[src/rtl/sha256_pkg.sv]
// Shared SHA-256 definitions: RAM map, message-schedule FSM states, sigma functions.
package sha256_pkg;

  // RAM map: H init words, K constant table, default message-schedule base
  localparam int unsigned H_BASE         = 0;
  localparam int unsigned K_BASE         = 64;
  localparam int unsigned W_BASE_DEFAULT = 128;

  // Message-schedule controller states
  typedef enum logic [1:0] {
    ST_IDLE   = 2'd0,
    ST_LOAD   = 2'd1,
    ST_EXPAND = 2'd2,
    ST_FIN    = 2'd3
  } sched_state_e;

  // sigma0: ROTR7 ^ ROTR18 ^ SHR3
  function automatic logic [31:0] sig0(input logic [31:0] x);
    return {x[6:0], x[31:7]} ^ {x[17:0], x[31:18]} ^ (x >> 3);
  endfunction

  // sigma1: ROTR17 ^ ROTR19 ^ SHR10
  function automatic logic [31:0] sig1(input logic [31:0] x);
    return {x[16:0], x[31:17]} ^ {x[18:0], x[31:19]} ^ (x >> 10);
  endfunction

endpackage

[src/rtl/sched_window.sv]
// 16x32 shift window holding the most recent schedule words W[t-1]..W[t-16].
module sched_window (
  input  logic        clk,
  input  logic        shift_en,
  input  logic [31:0] din,
  output logic [31:0] tap_t2,
  output logic [31:0] tap_t7,
  output logic [31:0] tap_t15,
  output logic [31:0] tap_t16
);

  // win[0] is the newest word (W[t-1]), win[15] the oldest (W[t-16])
  logic [31:0] win [16];

  // Shift a new word in at the head when enabled; contents need no reset
  always_ff @(posedge clk) begin
    if (shift_en) begin
      win[0] <= din;
      for (int unsigned i = 1; i < 16; i++) begin
        win[i] <= win[i-1];
      end
    end
  end

  assign tap_t2  = win[1];
  assign tap_t7  = win[6];
  assign tap_t15 = win[14];
  assign tap_t16 = win[15];

endmodule

[src/rtl/msg_schedule.sv]
// SHA-256 message schedule: loads W[0..15] from RAM, expands W[16..63] back to RAM.
module msg_schedule
  import sha256_pkg::*;
#(
  parameter int unsigned W_BASE = W_BASE_DEFAULT
) (
  input  logic        CLK,
  input  logic        RST_N,
  input  logic        START,
  input  logic        COPY_DONE,
  output logic        BUSY,
  output logic        DONE,
  output logic        MEM_RE,
  output logic        MEM_WR_N,
  output logic [7:0]  MEM_ADDR,
  input  logic [31:0] MEM_DIN,
  output logic [31:0] MEM_DOUT,
  output logic        MEM_DOE
);

  localparam logic [7:0] BASE = 8'(W_BASE);

  sched_state_e state_q;
  logic [6:0]   cnt_q;
  logic         win_shift;
  logic [31:0]  win_din;
  logic [31:0]  w_new;
  logic [31:0]  tap_t2, tap_t7, tap_t15, tap_t16;

  sched_window u_window (
    .clk      (CLK),
    .shift_en (win_shift),
    .din      (win_din),
    .tap_t2   (tap_t2),
    .tap_t7   (tap_t7),
    .tap_t15  (tap_t15),
    .tap_t16  (tap_t16)
  );

  // Adder tree for the next schedule word
  assign w_new = sig1(tap_t2) + tap_t7 + sig0(tap_t15) + tap_t16;

  // Window feed and write-data drive, decoded from the current state
  always_comb begin
    win_shift = 1'b0;
    win_din   = w_new;
    MEM_DOUT  = '0;
    case (state_q)
      ST_LOAD: begin
        // read data lags MEM_RE by one cycle, so c=0 has nothing to capture
        win_shift = (cnt_q != 7'd0);
        win_din   = MEM_DIN;
      end
      ST_EXPAND: begin
        win_shift = 1'b1;
        MEM_DOUT  = w_new;
      end
      default: ;
    endcase
  end

  // Controller FSM with registered bus-control outputs.
  // One counter serves both phases: LOAD ends at c=16, which is exactly
  // the first EXPAND index t=16, so the count carries straight across.
  always_ff @(posedge CLK) begin
    if (!RST_N) begin
      state_q  <= ST_IDLE;
      cnt_q    <= '0;
      BUSY     <= 1'b0;
      DONE     <= 1'b0;
      MEM_RE   <= 1'b0;
      MEM_WR_N <= 1'b1;
      MEM_DOE  <= 1'b0;
      MEM_ADDR <= '0;
    end else begin
      case (state_q)
        ST_IDLE: begin
          DONE <= 1'b0;
          if (START && COPY_DONE) begin
            state_q  <= ST_LOAD;
            cnt_q    <= '0;
            BUSY     <= 1'b1;
            MEM_RE   <= 1'b1;
            MEM_ADDR <= BASE;
          end
        end
        ST_LOAD: begin
          if (cnt_q == 7'd16) begin
            state_q  <= ST_EXPAND;
            MEM_RE   <= 1'b0;
            MEM_WR_N <= 1'b0;
            MEM_DOE  <= 1'b1;
            MEM_ADDR <= BASE + 8'd16;
          end else begin
            cnt_q    <= cnt_q + 7'd1;
            MEM_RE   <= (cnt_q < 7'd15);
            MEM_ADDR <= (cnt_q < 7'd15) ? BASE + 8'(cnt_q) + 8'd1 : '0;
          end
        end
        ST_EXPAND: begin
          if (cnt_q == 7'd63) begin
            state_q  <= ST_FIN;
            cnt_q    <= '0;
            BUSY     <= 1'b0;
            DONE     <= 1'b1;
            MEM_WR_N <= 1'b1;
            MEM_DOE  <= 1'b0;
            MEM_ADDR <= '0;
          end else begin
            cnt_q    <= cnt_q + 7'd1;
            MEM_ADDR <= BASE + 8'(cnt_q) + 8'd1;
          end
        end
        ST_FIN: begin
          state_q <= ST_IDLE;
          DONE    <= 1'b0;
        end
        default: state_q <= ST_IDLE;
      endcase
    end
  end

endmodule

[config.mk]
export PLATFORM = asap7
export DESIGN_NAME = msg_schedule
export DESIGN_NICKNAME = d
export VERILOG_FILES = /design/src/rtl/sha256_pkg.sv /design/src/rtl/sched_window.sv /design/src/rtl/msg_schedule.sv
export SDC_FILE = /design/constraint.sdc
export NUM_CORES = 1
export LEC_CHECK = 0
export ABC_AREA = 1
export BUFFER_PORTS_ARGS = -buffer_cell BUFx2_ASAP7_75t_R
export CAP_MARGIN = 20
export CORE_MARGIN = 2.5
export CORE_UTILIZATION = 40
export CORNER = BC
export DETAILED_ROUTE_END_ITERATION = 8
export PLACE_DENSITY_LB_ADDON = 0.05
export SYNTH_ARGS = -nofsm -noshare
export SYNTH_HDL_FRONTEND = slang
export SYNTH_SLANG_ARGS = --single-unit
[constraint.sdc]
# times in ps, capacitances in fF
create_clock -name CLK -period 676 [get_ports CLK]
set_input_delay 33.8 -clock CLK [delete_from_list [all_inputs] [get_ports CLK]]
set_output_delay 33.8 -clock CLK [all_outputs]
set_load 2 [all_outputs]
Word level (Yosys, flattened, before mapping). Memory sizes are Yosys's and may differ from the RTL's. Index checks and enable logic that the tools add are counted.

Memories: 1. Bits in writable memories: 512. Input port bits: 36. Output and inout bits: 45. Word-level logic and storage cells: 74. Register bits after elaboration: 22.

Memory list: u_window.win (depth 16, width 32, rd ports 16, clocked after Yosys merged registers in 0, wr ports 16, line sched_window.sv:13) `logic [31:0] win [16];`.

Add/subtract/negate cells: 6. Bitwise logic cells: 4. Reductions and logical operators: 16. $lt $le $gt $ge: 1. Mux-type cells: 29. Eq/ne operators: 9.

Operators with widths (count): 32-bit adder (3); 32-bit two-way mux (2); 32-bit XOR (2); 8-bit two-way mux (4); 32-bit by 22-bit XOR with 32-bit output (1); 32-bit by 29-bit XOR with 32-bit output (1); 8-bit one-hot mux with 3 select lines (1); 7-bit two-way mux (3); 7-bit one-hot mux with 3 select lines (1); 1-bit one-hot mux with 2 select lines (6); 3-bit AND reduction (4); 8-bit by 1-bit adder with 8-bit output (second input constant) (1); 8-bit by 7-bit adder with 8-bit output (first input constant) (1); 1-bit two-way mux (8); 2-bit inequality test (second input constant) (4); 2-bit one-hot mux with 4 select lines (1); 2-bit nonzero test (4); 7-bit by 1-bit adder with 7-bit output (second input constant) (1); 7-bit by 5-bit equality test with 1-bit output (second input constant) (1); 7-bit by 6-bit equality test with 1-bit output (second input constant) (1); 7-bit by 4-bit < comparator with 1-bit output (second input constant) (1); 7-bit nonzero test (1); 2-bit two-way mux (3); 2-bit AND reduction (3); other kinds (6) (7).

Depth between registers and ports, before layout. Gate-level depths: netlist of run 1.

Word-level depth: 6. Gate-level depth with buffers: 17.

By module. From an unflattened synthesis of run 1, not the netlist that was laid out.

Cells, all modules: 3585. Area, all modules: 416.944 um^2.

By module, submodules not included: sched_window (cells an instance 2771, times used 1, area each 324.172 um^2); msg_schedule (cells an instance 814, times used 1, area each 92.773 um^2).

Worst setup path after synthesis of run 1. Ideal clock, no wire load.

Kind: flip-flop to output port. Start point: memory u_window.win[1][30], in the netlist u_window.win[0][62]. End point: output port MEM_DOUT[28]. Buffers on the path: 1. Path slack: 254.7 ps. Cell stages (with the launch flop): 16. Arrival time: 387.5 ps. Data required time: 642.2 ps. Cells stage by stage: DFFHQNx1 BUFx2 XOR2x2 XOR2x2 FAx1 FAx1 XOR2x2 NAND2x1 NOR2x1 INVx1 NOR2x1 AND2x2 INVx1 OAI21x1 NAND2x1 AND3x1.

RTL lines: start, declared (line sched_window.sv:13); end, declared (line msg_schedule.sv:17) `output logic [31:0] MEM_DOUT,`.

==> results of run 1 <==
==> sequential cells by signal (all words and copies together), names as in the netlist <==
register / count
u_window.win: 512
MEM_ADDR: 8
cnt_q: 7
state_q: 2
BUSY: 1
DONE: 1
MEM_DOE: 1
MEM_RE: 1
MEM_WR_N: 1
==> worst min-delay path, cell delays in order <==
cell and delay, ps:
BUFx2 11, BUFx2 12, BUFx2 13, AOI21x1 6, BUFx2 13, AOI22x1 6
==> logic make-up (layout without fill, tap and decap cells) <==
group | Yosys count | after routing
AND/OR/NAND/NOR | 770 | 770
AO/OA/AOI/OAI | 717 | 717
flip-flops | 534 | 534
buffers and inverters | 512 | 657
XOR/XNOR | 186 | 186
adder cells (fa/ha/maj) | 63 | 63
==> metal layers <==
layer,global-route usage (%),vias up
M4,1.557,119
M2,17.88,12100
M6,0,0
M7,0,-
M1,-,8765
M3,15.59,639
M5,1.120,0
==> cells in the final DEF, fill, tap and decap left out, types with 27 or more instances in the layout <==
master | netlist | routed
AOI21x1 | 145 | 145
BUFx2 | 92 | 213
AND3x1 | 27 | 27
INVx1 | 372 | 372
DFFHQNx1 | 534 | 534
XOR2x2 | 155 | 155
XNOR2x2 | 31 | 31
NOR2x1 | 530 | 530
OAI21x1 | 72 | 72
AO21x1 | 470 | 470
FAx1 | 62 | 62
NAND2x1 | 87 | 87
AND2x2 | 90 | 90
BUFx16f | 0 | 28
==> metrics by stage <==
step	cell area (um^2)	cells
after detailed placement	370.5	3024
after floorplan	364.9	2782
after global routing	392.5	3205
after global placement	370.3	3023
after CTS	392.5	3205
final	392.5	3205
==> layout make-up <==
| type | instances | area, um^2 |
|---|---|---|
| Timing Repair Buffer | 228 | 17.92 |
| Sequential cell | 534 | 155.7 |
| Clock buffer | 48 | 12.10 |
| Clock inverter | 6 | 0.6124 |
| Tap cell | 278 | 8.106 |
| Fill cell | 4561 | 510.6 |
| Multi-Input combinational cell | 1736 | 181.5 |
| Inverter | 375 | 16.52 |
==> worst max path at each step <==
stage	start	to	slack (ps)	cells past startpoint
2_1_floorplan	u_window.win[0][62]$_DFFE_PP_	MEM_DOUT[28]	255	15
3_3_place_gp	u_window.win[3][88]$_DFFE_PP_	MEM_DOUT[26]	206	15
3_5_place_dp	u_window.win[3][83]$_DFFE_PP_	MEM_DOUT[21]	204	14
4_1_cts	u_window.win[0][57]$_DFFE_PP_	MEM_DOUT[31]	111	16
5_1_grt	u_window.win[3][83]$_DFFE_PP_	MEM_DOUT[29]	95	14
6_report	u_window.win[0][57]$_DFFE_PP_	MEM_DOUT[31]	118	16
==> results.json, run 1 <==
{
  "yosysUniqueCellTypes": 31,
  "synth-seq-cells": 534,
  "reg2regPathDepth": 15,
  "hp-class": "in -> reg",
  "status": "finished, final reports clean",
  "cts_inserted_buffers": 30,
  "min_to": "u_window.win[0][14]$_DFFE_PP_",
  "rows": 111,
  "synth_comb_area_leader": "compound AO/OA/AOI/OAI gates",
  "wl_m3_mm": 3.855,
  "wire_per_inst_um": 2.446,
  "gp_routability_congestion": 0.5911,
  "netlist_instances": 2782,
  "r2r-start": "u_window.win[3][87]$_DFFE_PP_",
  "die_h_um": 35.20,
  "vias": 21630,
  "critPathCaptureType": "output port",
  "cts_resized": 0,
  "path_cells": "XOR2x2 > XOR2x2 > FAx1 > INVx1 > FAx1 > XOR2x2 > NAND2x1 > NOR2x1 > INVx1 > NOR2x1 > NAND2x1 > INVx1 > NAND2x1 > NAND3x1 > AND3x1 > BUFx2",
  "worstPathArrival_ps": 524,
  "antennaDiodeCount": 0,
  "ys_warn_count": 1,
  "whs_path_depth": 6,
  "rsz0062_at_grt": "no",
  "ys.flop_type": "DFFHQNx1",
  "maxSlewViolCount": 0,
  "min_period_ps": 557.9,
  "wl_m4_um": 430,
  "ioPinCount": 81,
  "synth_top_area_cell": "DFFHQNx1",
  "synth_fa_ha_area_share_pct": 3.504,
  "clock.fmax_mhz": 1792,
  "cp_top_family": "XOR/XNOR gates",
  "ff2ff_setup_slack_ps": 221,
  "clock_skew_ps": 13.53,
  "relSlewSlack_pct": 37.28,
  "grt_pass1_wl_mm": 11.65,
  "syn-num-nets": 2880,
  "drtAntennaViolNets": 0,
  "tightest_slew_ps": 200.7,
  "post-dp-hpwl_mm": 5.962,
  "grt.overflow.total": 0,
  "hold_violations": 0,
  "cts_root_buffer": "BUFx8",
  "fin_setup_tns_ps": 0,
  "cts_hold_buf": 127,
  "min_from": "MEM_DIN[14]",
  "wirelength_mm": 7.838,
  "critPathRequiredTime_ps": 642,
  "final_util_pct": 43.46,
  "crit_slowest_cell": "FAx1",
  "cts_sinks": 534,
  "dr.pass1.iters": 4,
  "clk_pin_slew_ps": 15,
  "finalSetupViolCount": 0,
  "synth_compound_area_share_pct": 19.26,
  "die_area_um2": 1239,
  "io_buffers": 80,
  "first_iter_violations": 472,
  "critPathBufInv": 4,
  "drc_errors": 0,
  "clk_path_buf_depth": 3,
  "syn2layout_area_growth_pct": 7.547,
  "synth.area.top_cells": "DFFHQNx1 43%, NOR2x1 13%, AO21x1 11%",
  "drv_cap": 0,
  "vias_per_cell": 6.748,
  "start_util_pct": 40.41,
  "h-tree-depth": 1,
  "avgSynthCellArea_um2": 0.1312,
  "synth-async-reset-ratio_pct": 0,
  "dp_slack_ps": 204.3,
  "synth_xor_xnor_area_share_pct": 8.175,
  "path_class": "reg -> out",
  "wl_m2_mm": 3.386,
  "grt_pass1_vias": 19890,
  "setup_ws_ps": 118.1,
  "top_layer_used": "M5",
  "synth.most_common_cell": "DFFHQNx1",
  "cp_max_fo": 4,
  "core_area_um2": 903.1,
  "grt_max_degree": 102,
  "postCtsSetupBuffers": 0,
  "r2r_end": "u_window.win[0][12]$_DFFE_PP_",
  "chipWidth_um": 35.20,
  "yosysTopAreaCellShare_pct": 42.67,
  "yosys.area_share.simple_pct": 18.79,
  "final_nets": 3003,
  "worstSetupStartpointType": "flop",
  "drive_above_1_share_pct": 20.26,
  "tritoncts": "done",
  "synth_area_um2": 364.9,
  "track_usage_pct": 7.489,
  "whs_ps": 7.479,
  "netlist_top_cells_count": "534 x DFFHQNx1, 530 x NOR2x1, 470 x AO21x1, 372 x INVx1, 155 x XOR2x2",
  "clk_latency_ps": 83,
  "crit_path_max_incr_delay_ps": 76,
  "finalCritPeriodShare_pct": 82.53,
  "yosysSeqAreaShare_pct": 42.67
}
Power of run 1 is not shown: default switching activity piles up to over one toggle a cycle in this logic, so the estimate is an artifact.
==> inputs of run 2 (changes only) <==
Settings changed: ABC_AREA 1 to 0.
Clock period 676 ps to 560 ps, I/O delays scaled along.
==> run 2 against run 1 <==
Worst hold slack better by 2.0 ps. Non-clock buffer count rose by 98. Die area is 2.5% lower. Utilization grew 1.4 points. Clock skew grew 0.16 ps. Final area down 0.20%. Wire length down 8.5%. Global-route usage is 0.45 points lower. Via count decreased by 5.7%. Flip-flop and latch count stayed put. Critical path depth unchanged. Synthesized area down 2.9%.
==> results.json, run 2 <==
{
  "clock.fmax_mhz": 1840,
  "drtAntennaViolNets": 0,
  "path_class": "reg -> out",
  "rows": 109,
  "cp_top_family": "XOR/XNOR gates",
  "maxSlewViolCount": 0,
  "synth.most_common_cell": "DFFHQNx1",
  "final_util_pct": 44.81,
  "crit_path_max_incr_delay_ps": 54,
  "dp_cells": 2718,
  "path_cells": "XOR2x2 > XNOR2x2 > FAx1 > INVx1 > FAx1 > BUFx3 > XOR2x2 > AND4x1 > OAI21x1 > OA21x2 > OA211x2 > OAI21x1 > AO221x2 > XNOR2x2 > AND2x4 > BUFx6f",
  "antennaDiodeCount": 0,
  "hold_violations": 0,
  "largest_registers": "u_window.win (512), MEM_ADDR (8), cnt_q (7)",
  "clk_latency_ps": 84,
  "relSlewSlack_pct": 24.52,
  "yosysUniqueCellTypes": 39,
  "chipWidth_um": 34.77,
  "grt.overflow.total": 0,
  "grt_max_degree": 120,
  "start_util_pct": 40.56,
  "cts_root_buffer": "BUFx8",
  "clock_skew_ps": 13.69,
  "gp_routability_congestion": 0.5755,
  "syn2layout_area_growth_pct": 10.49,
  "clk_pin_slew_ps": 16,
  "cts_inserted_buffers": 29,
  "yosysTopAreaCellShare_pct": 43.93,
  "yosysSeqAreaShare_pct": 43.93,
  "ys_warn_count": 1,
  "drc_errors": 0,
  "crit_slowest_cell": "DFFHQNx2",
  "critPathCaptureType": "output port",
  "cp_max_fo": 6,
  "synth-seq-cells": 534,
  "min_period_ps": 543.5,
  "finalSetupViolCount": 0,
  "wire_per_inst_um": 2.412,
  "rsz0062_at_grt": "yes",
  "finalCritPeriodShare_pct": 97.05,
  "tightest_slew_ps": 241.5,
  "synth.area.top_cells": "DFFHQNx1 44%, AOI21x1 12%, AND2x2 11%",
  "netlist_top_cells_count": "534 x DFFHQNx1, 437 x AND2x2, 378 x AOI21x1, 169 x INVx1, 158 x OA21x2",
  "core_area_um2": 874.1,
  "syn-num-nets": 2566,
  "status": "finished, final reports clean",
  "vias_per_cell": 6.856,
  "ys.flop_type": "DFFHQNx1",
  "critPathBufInv": 3,
  "worstPathArrival_ps": 515,
  "clk_path_buf_depth": 3,
  "grt_pass1_vias": 18650,
  "die_h_um": 34.77,
  "synth_area_um2": 354.5,
  "final_cell_mix": "504 x DFFHQNx1, 436 x AND2x2, 378 x AOI21x1",
  "dr.pass1.iters": 4,
  "largest_register": "u_window.win",
  "largest_reg_flops": 512,
  "avgSynthCellArea_um2": 0.1436,
  "wirelength_mm": 7.171,
  "tritoncts": "done",
  "vias": 20380,
  "die_area_um2": 1209,
  "stdcell_count": 2973,
  "final_nets": 2775,
  "h-tree-depth": 1,
  "ioPinCount": 81,
  "critPathRequiredTime_ps": 532,
  "worstSetupStartpointType": "flop",
  "drv_cap": 0,
  "layout_commonest_cell": "DFFHQNx1",
  "synth-async-reset-ratio_pct": 0,
  "track_usage_pct": 7.035,
  "post-dp-hpwl_mm": 5.200,
  "io_buffers": 80,
  "cts_sinks": 534,
  "synth_top_area_cell": "DFFHQNx1",
  "whs_ps": 9.515,
  "netlist_instances": 2468,
  "grt_pass1_wl_mm": 10.79,
  "first_iter_violations": 385,
  "hp-class": "in -> reg",
  "drive_above_1_share_pct": 47.63
}
## run 2: what timing repair did
| action | in CTS | in global routing |
|---|---|---|
| setup buffers | 59 | 39 |
| pin swaps | 32 | 33 |
| gates resized for setup | 17 | 21 |
| hold buffers | 103 | 0 |
| setup endpoints to repair | 19 | 12 |
| endpoints found under the hold margin | 54 | 0 |
## run 2: layout make-up
cell class	instances	area (um^2)
Clock buffer	46	11.24
Clock inverter	8	1.516
Fill cell	4266	482.4
Inverter	170	7.450
Multi-Input combinational cell	1616	180.5
Sequential cell	534	156.2
Tap cell	273	7.961
Timing Repair Buffer	326	26.83
## run 2: routing by layer
metal	GRT usage [%]	wire, um	part of all wire [%]
M4	1.614	453	6.3
M5	1.006	147	2.0
M6	0	0	0
M7	0	0	0
M2	18.43	3344	47
M3	13.19	3226	45
## run 2: cells by family (layout without fill, tap and decap cells)
group / count (synthesis) / in the layout / synth area share [%]
AOI/OAI and AO/OA: 647 / 647 / 20.57
and+or+nand+nor: 685 / 685 / 17.00
xor gates and xnor gates: 182 / 182 / 8.259
buffers and inverters: 318 / 550 / 5.199
DFF: 534 / 534 / 43.93
adders and majority gates: 102 / 102 / 5.051
## run 2: path summary, 6_finish.rpt
check,startpoint,end,slack [ps],depth (start not counted)
hold reg to reg,u_window.win[2][89]$_DFFE_PP_,u_window.win[2][121]$_DFFE_PP_,27,1
setup / recovery,u_window.win[3][90]$_DFFE_PP_,MEM_DOUT[31],17,16
setup reg to reg,u_window.win[3][86]$_DFFE_PP_,u_window.win[0][29]$_DFFE_PP_,94,19
hold / removal,MEM_DIN[31],u_window.win[0][31]$_DFFE_PP_,10,6
## run 2: tightest hold or removal path, cell delays in order
cell and delay, ps:
BUFx2 10, BUFx2 12, BUFx2 12, OR3x1 17, BUFx2 13, AND4x1 11
## run 2: metrics by stage
stage | setup slack, ps | area [um^2] | TNS [ps]
2_1_floorplan | 110.4 | 354.5 | 0
3_3_place_gp | 43.55 | 362.0 | 0
3_5_place_dp | 40.33 | 362.0 | 0
4_1_cts | -4.135 | 387.8 | -4.135
5_1_grt | -4.565 | 391.7 | -8.433
6_report | 16.52 | 391.7 | 0
Power of run 2 is left out for the same reason.
==> inputs of run 3 (changes only) <==
Settings changed: HOLD_SLACK_MARGIN from default to 10.0.
==> run 3 against run 2 <==
Flip-flop and latch count did not move. Maximum frequency is essentially flat. Utilization increased by 0.23 points. Final area increased by 0.52%. Largest cell class unchanged. First-iteration DRC count fell by 7.3%. Critical endpoint unchanged. Cell count up 0.94%.
==> results.json, run 3 (synthesized netlist as in run 2, its figures left out) <==
{
  "cts_sinks": 534,
  "layout_commonest_cell": "DFFHQNx1",
  "grt_pass1_vias": 18820,
  "die_area_um2": 1209,
  "cp_max_fo": 6,
  "largest_register": "u_window.win",
  "largest_reg_flops": 512,
  "largest_registers": "u_window.win (512), MEM_ADDR (8), cnt_q (7)",
  "stdcell_count": 3001,
  "io_buffers": 80,
  "min_to": "u_window.win[0][21]$_DFFE_PP_",
  "fin_setup_tns_ps": 0,
  "cts_root_buffer": "BUFx8",
  "die_h_um": 34.77,
  "path_class": "reg -> out",
  "drc_errors": 0,
  "cts_inserted_buffers": 29,
  "reg2regPathDepth": 18,
  "rows": 109,
  "drv_cap": 0,
  "hold_violations": 0,
  "ff2ff_setup_slack_ps": 95,
  "nFillCells": 4288,
  "min_from": "MEM_DIN[21]",
  "min_period_ps": 542.9,
  "grt_max_degree": 120,
  "r2r_end": "u_window.win[0][20]$_DFFE_PP_",
  "clk_pin_slew_ps": 16,
  "critPathRequiredTime_ps": 532,
  "dr.pass1.iters": 4,
  "relSlewSlack_pct": 27.08,
  "core_area_um2": 874.1,
  "r2r-start": "u_window.win[3][87]$_DFFE_PP_",
  "tritoncts": "done",
  "clock_skew_ps": 13.67,
  "finalCritPeriodShare_pct": 96.96,
  "dp_cells": 2718,
  "worstSetupStartpointType": "flop",
  "whs_path_depth": 7,
  "final_cell_mix": "504 x DFFHQNx1, 436 x AND2x2, 378 x AOI21x1",
  "track_usage_pct": 7.060,
  "clock.fmax_mhz": 1842,
  "first_iter_violations": 357,
  "critPathCaptureType": "output port",
  "finalSetupViolCount": 0,
  "wire_per_inst_um": 2.394,
  "worstPathArrival_ps": 515,
  "rsz0062_at_grt": "yes",
  "critPathLaunch": "u_window.win[0][57]$_DFFE_PP_",
  "gp_routability_congestion": 0.5755,
  "antennaDiodeCount": 0,
  "grt.overflow.total": 0,
  "drive_above_1_share_pct": 48.17,
  "ioPinCount": 81,
  "clk_path_buf_depth": 3,
  "final_nets": 2803,
  "stdcell_area_um2": 393.7,
  "wirelength_mm": 7.185,
  "clk_latency_ps": 84,
  "start_util_pct": 40.56,
  "post-dp-hpwl_mm": 5.200,
  "syn2layout_area_growth_pct": 11.06,
  "placement.cell_area_um2": 362.0,
  "vias_per_cell": 6.845,
  "status": "finished, final reports clean",
  "hp-class": "in -> reg",
  "chipWidth_um": 34.77,
  "grt_pass1_wl_mm": 10.84,
  "drtAntennaViolNets": 0,
  "tightest_slew_ps": 233.3,
  "maxSlewViolCount": 0,
  "vias": 20540,
  "h-tree-depth": 1
}
==> run 3: cell types whose count changed in the layout (fill, tap and decap cells not counted) <==
cell / delta
BUFx3: -1
BUFx2: +29
==> run 3: routing by layer <==
layer	wire length [um]	share of wire (%)	GRT usage [%]	vias up
M7	0	0	0	-
M6	0	0	0	0
M5	147	2.0	1.006	0
M4	457	6.4	1.620	100
M3	3243	45	13.28	626
M2	3337	46	18.45	11540
M1	-	-	-	8274
==> run 3: metrics by stage <==
stage,setup WS [ps],hold slack (ps),util (%)
global route,-4.417,14.32,45.04
detailed placement,40.33,35.27,41.41
finish,17.05,18.41,45.04
CTS,-4.135,10.04,44.61
global placement,43.55,35.07,41.41
floorplan,110.4,27.46,-
==> run 3: layout make-up <==
type	instances	area, um^2	area share, %
Clock buffer	46	11.24	2.855
Tap cell	273	7.961	2.022
Multi-Input combinational cell	1616	180.5	45.85
Sequential cell	534	156.2	39.66
Timing Repair Buffer	354	28.85	7.329
Clock inverter	8	1.516	0.3851
Inverter	170	7.450	1.892
==> run 3: worst max-delay path: stages (launching register included) <==
cell and delay [ps]:
DFFHQNx2 53, XOR2x2 31, XNOR2x2 27, FAx1 34, INVx1 16, FAx1 45
BUFx3 20, XOR2x2 31, AND4x1 26, OAI21x1 11, OA21x2 16, OA211x2 25
OAI21x1 15, AO221x2 25, XNOR2x2 26, AND2x4 13, BUFx6f 13
==> run 3: repair_timing <==
| item | 4_1_cts | 5_1_grt |
|---|---|---|
| endpoints found under the hold margin | 54 | 0 |
| cloned | 0 | 0 |
| pin swaps | 32 | 33 |
| resized for setup | 17 | 21 |
| hold buffers | 132 | 0 |
| setup buffers | 59 | 38 |
| setup endpoints to repair | 19 | 12 |
==> run 3: how the worst max path moves through the flow <==
stage | to | cells past startpoint
CTS | MEM_DOUT[28] | 16
global placement | MEM_DOUT[28] | 14
finish | MEM_DOUT[31] | 16
floorplan | MEM_DOUT[31] | 14
global route | MEM_DOUT[31] | 16
detailed placement | MEM_DOUT[28] | 14
Power of run 3 is left out for the same reason.
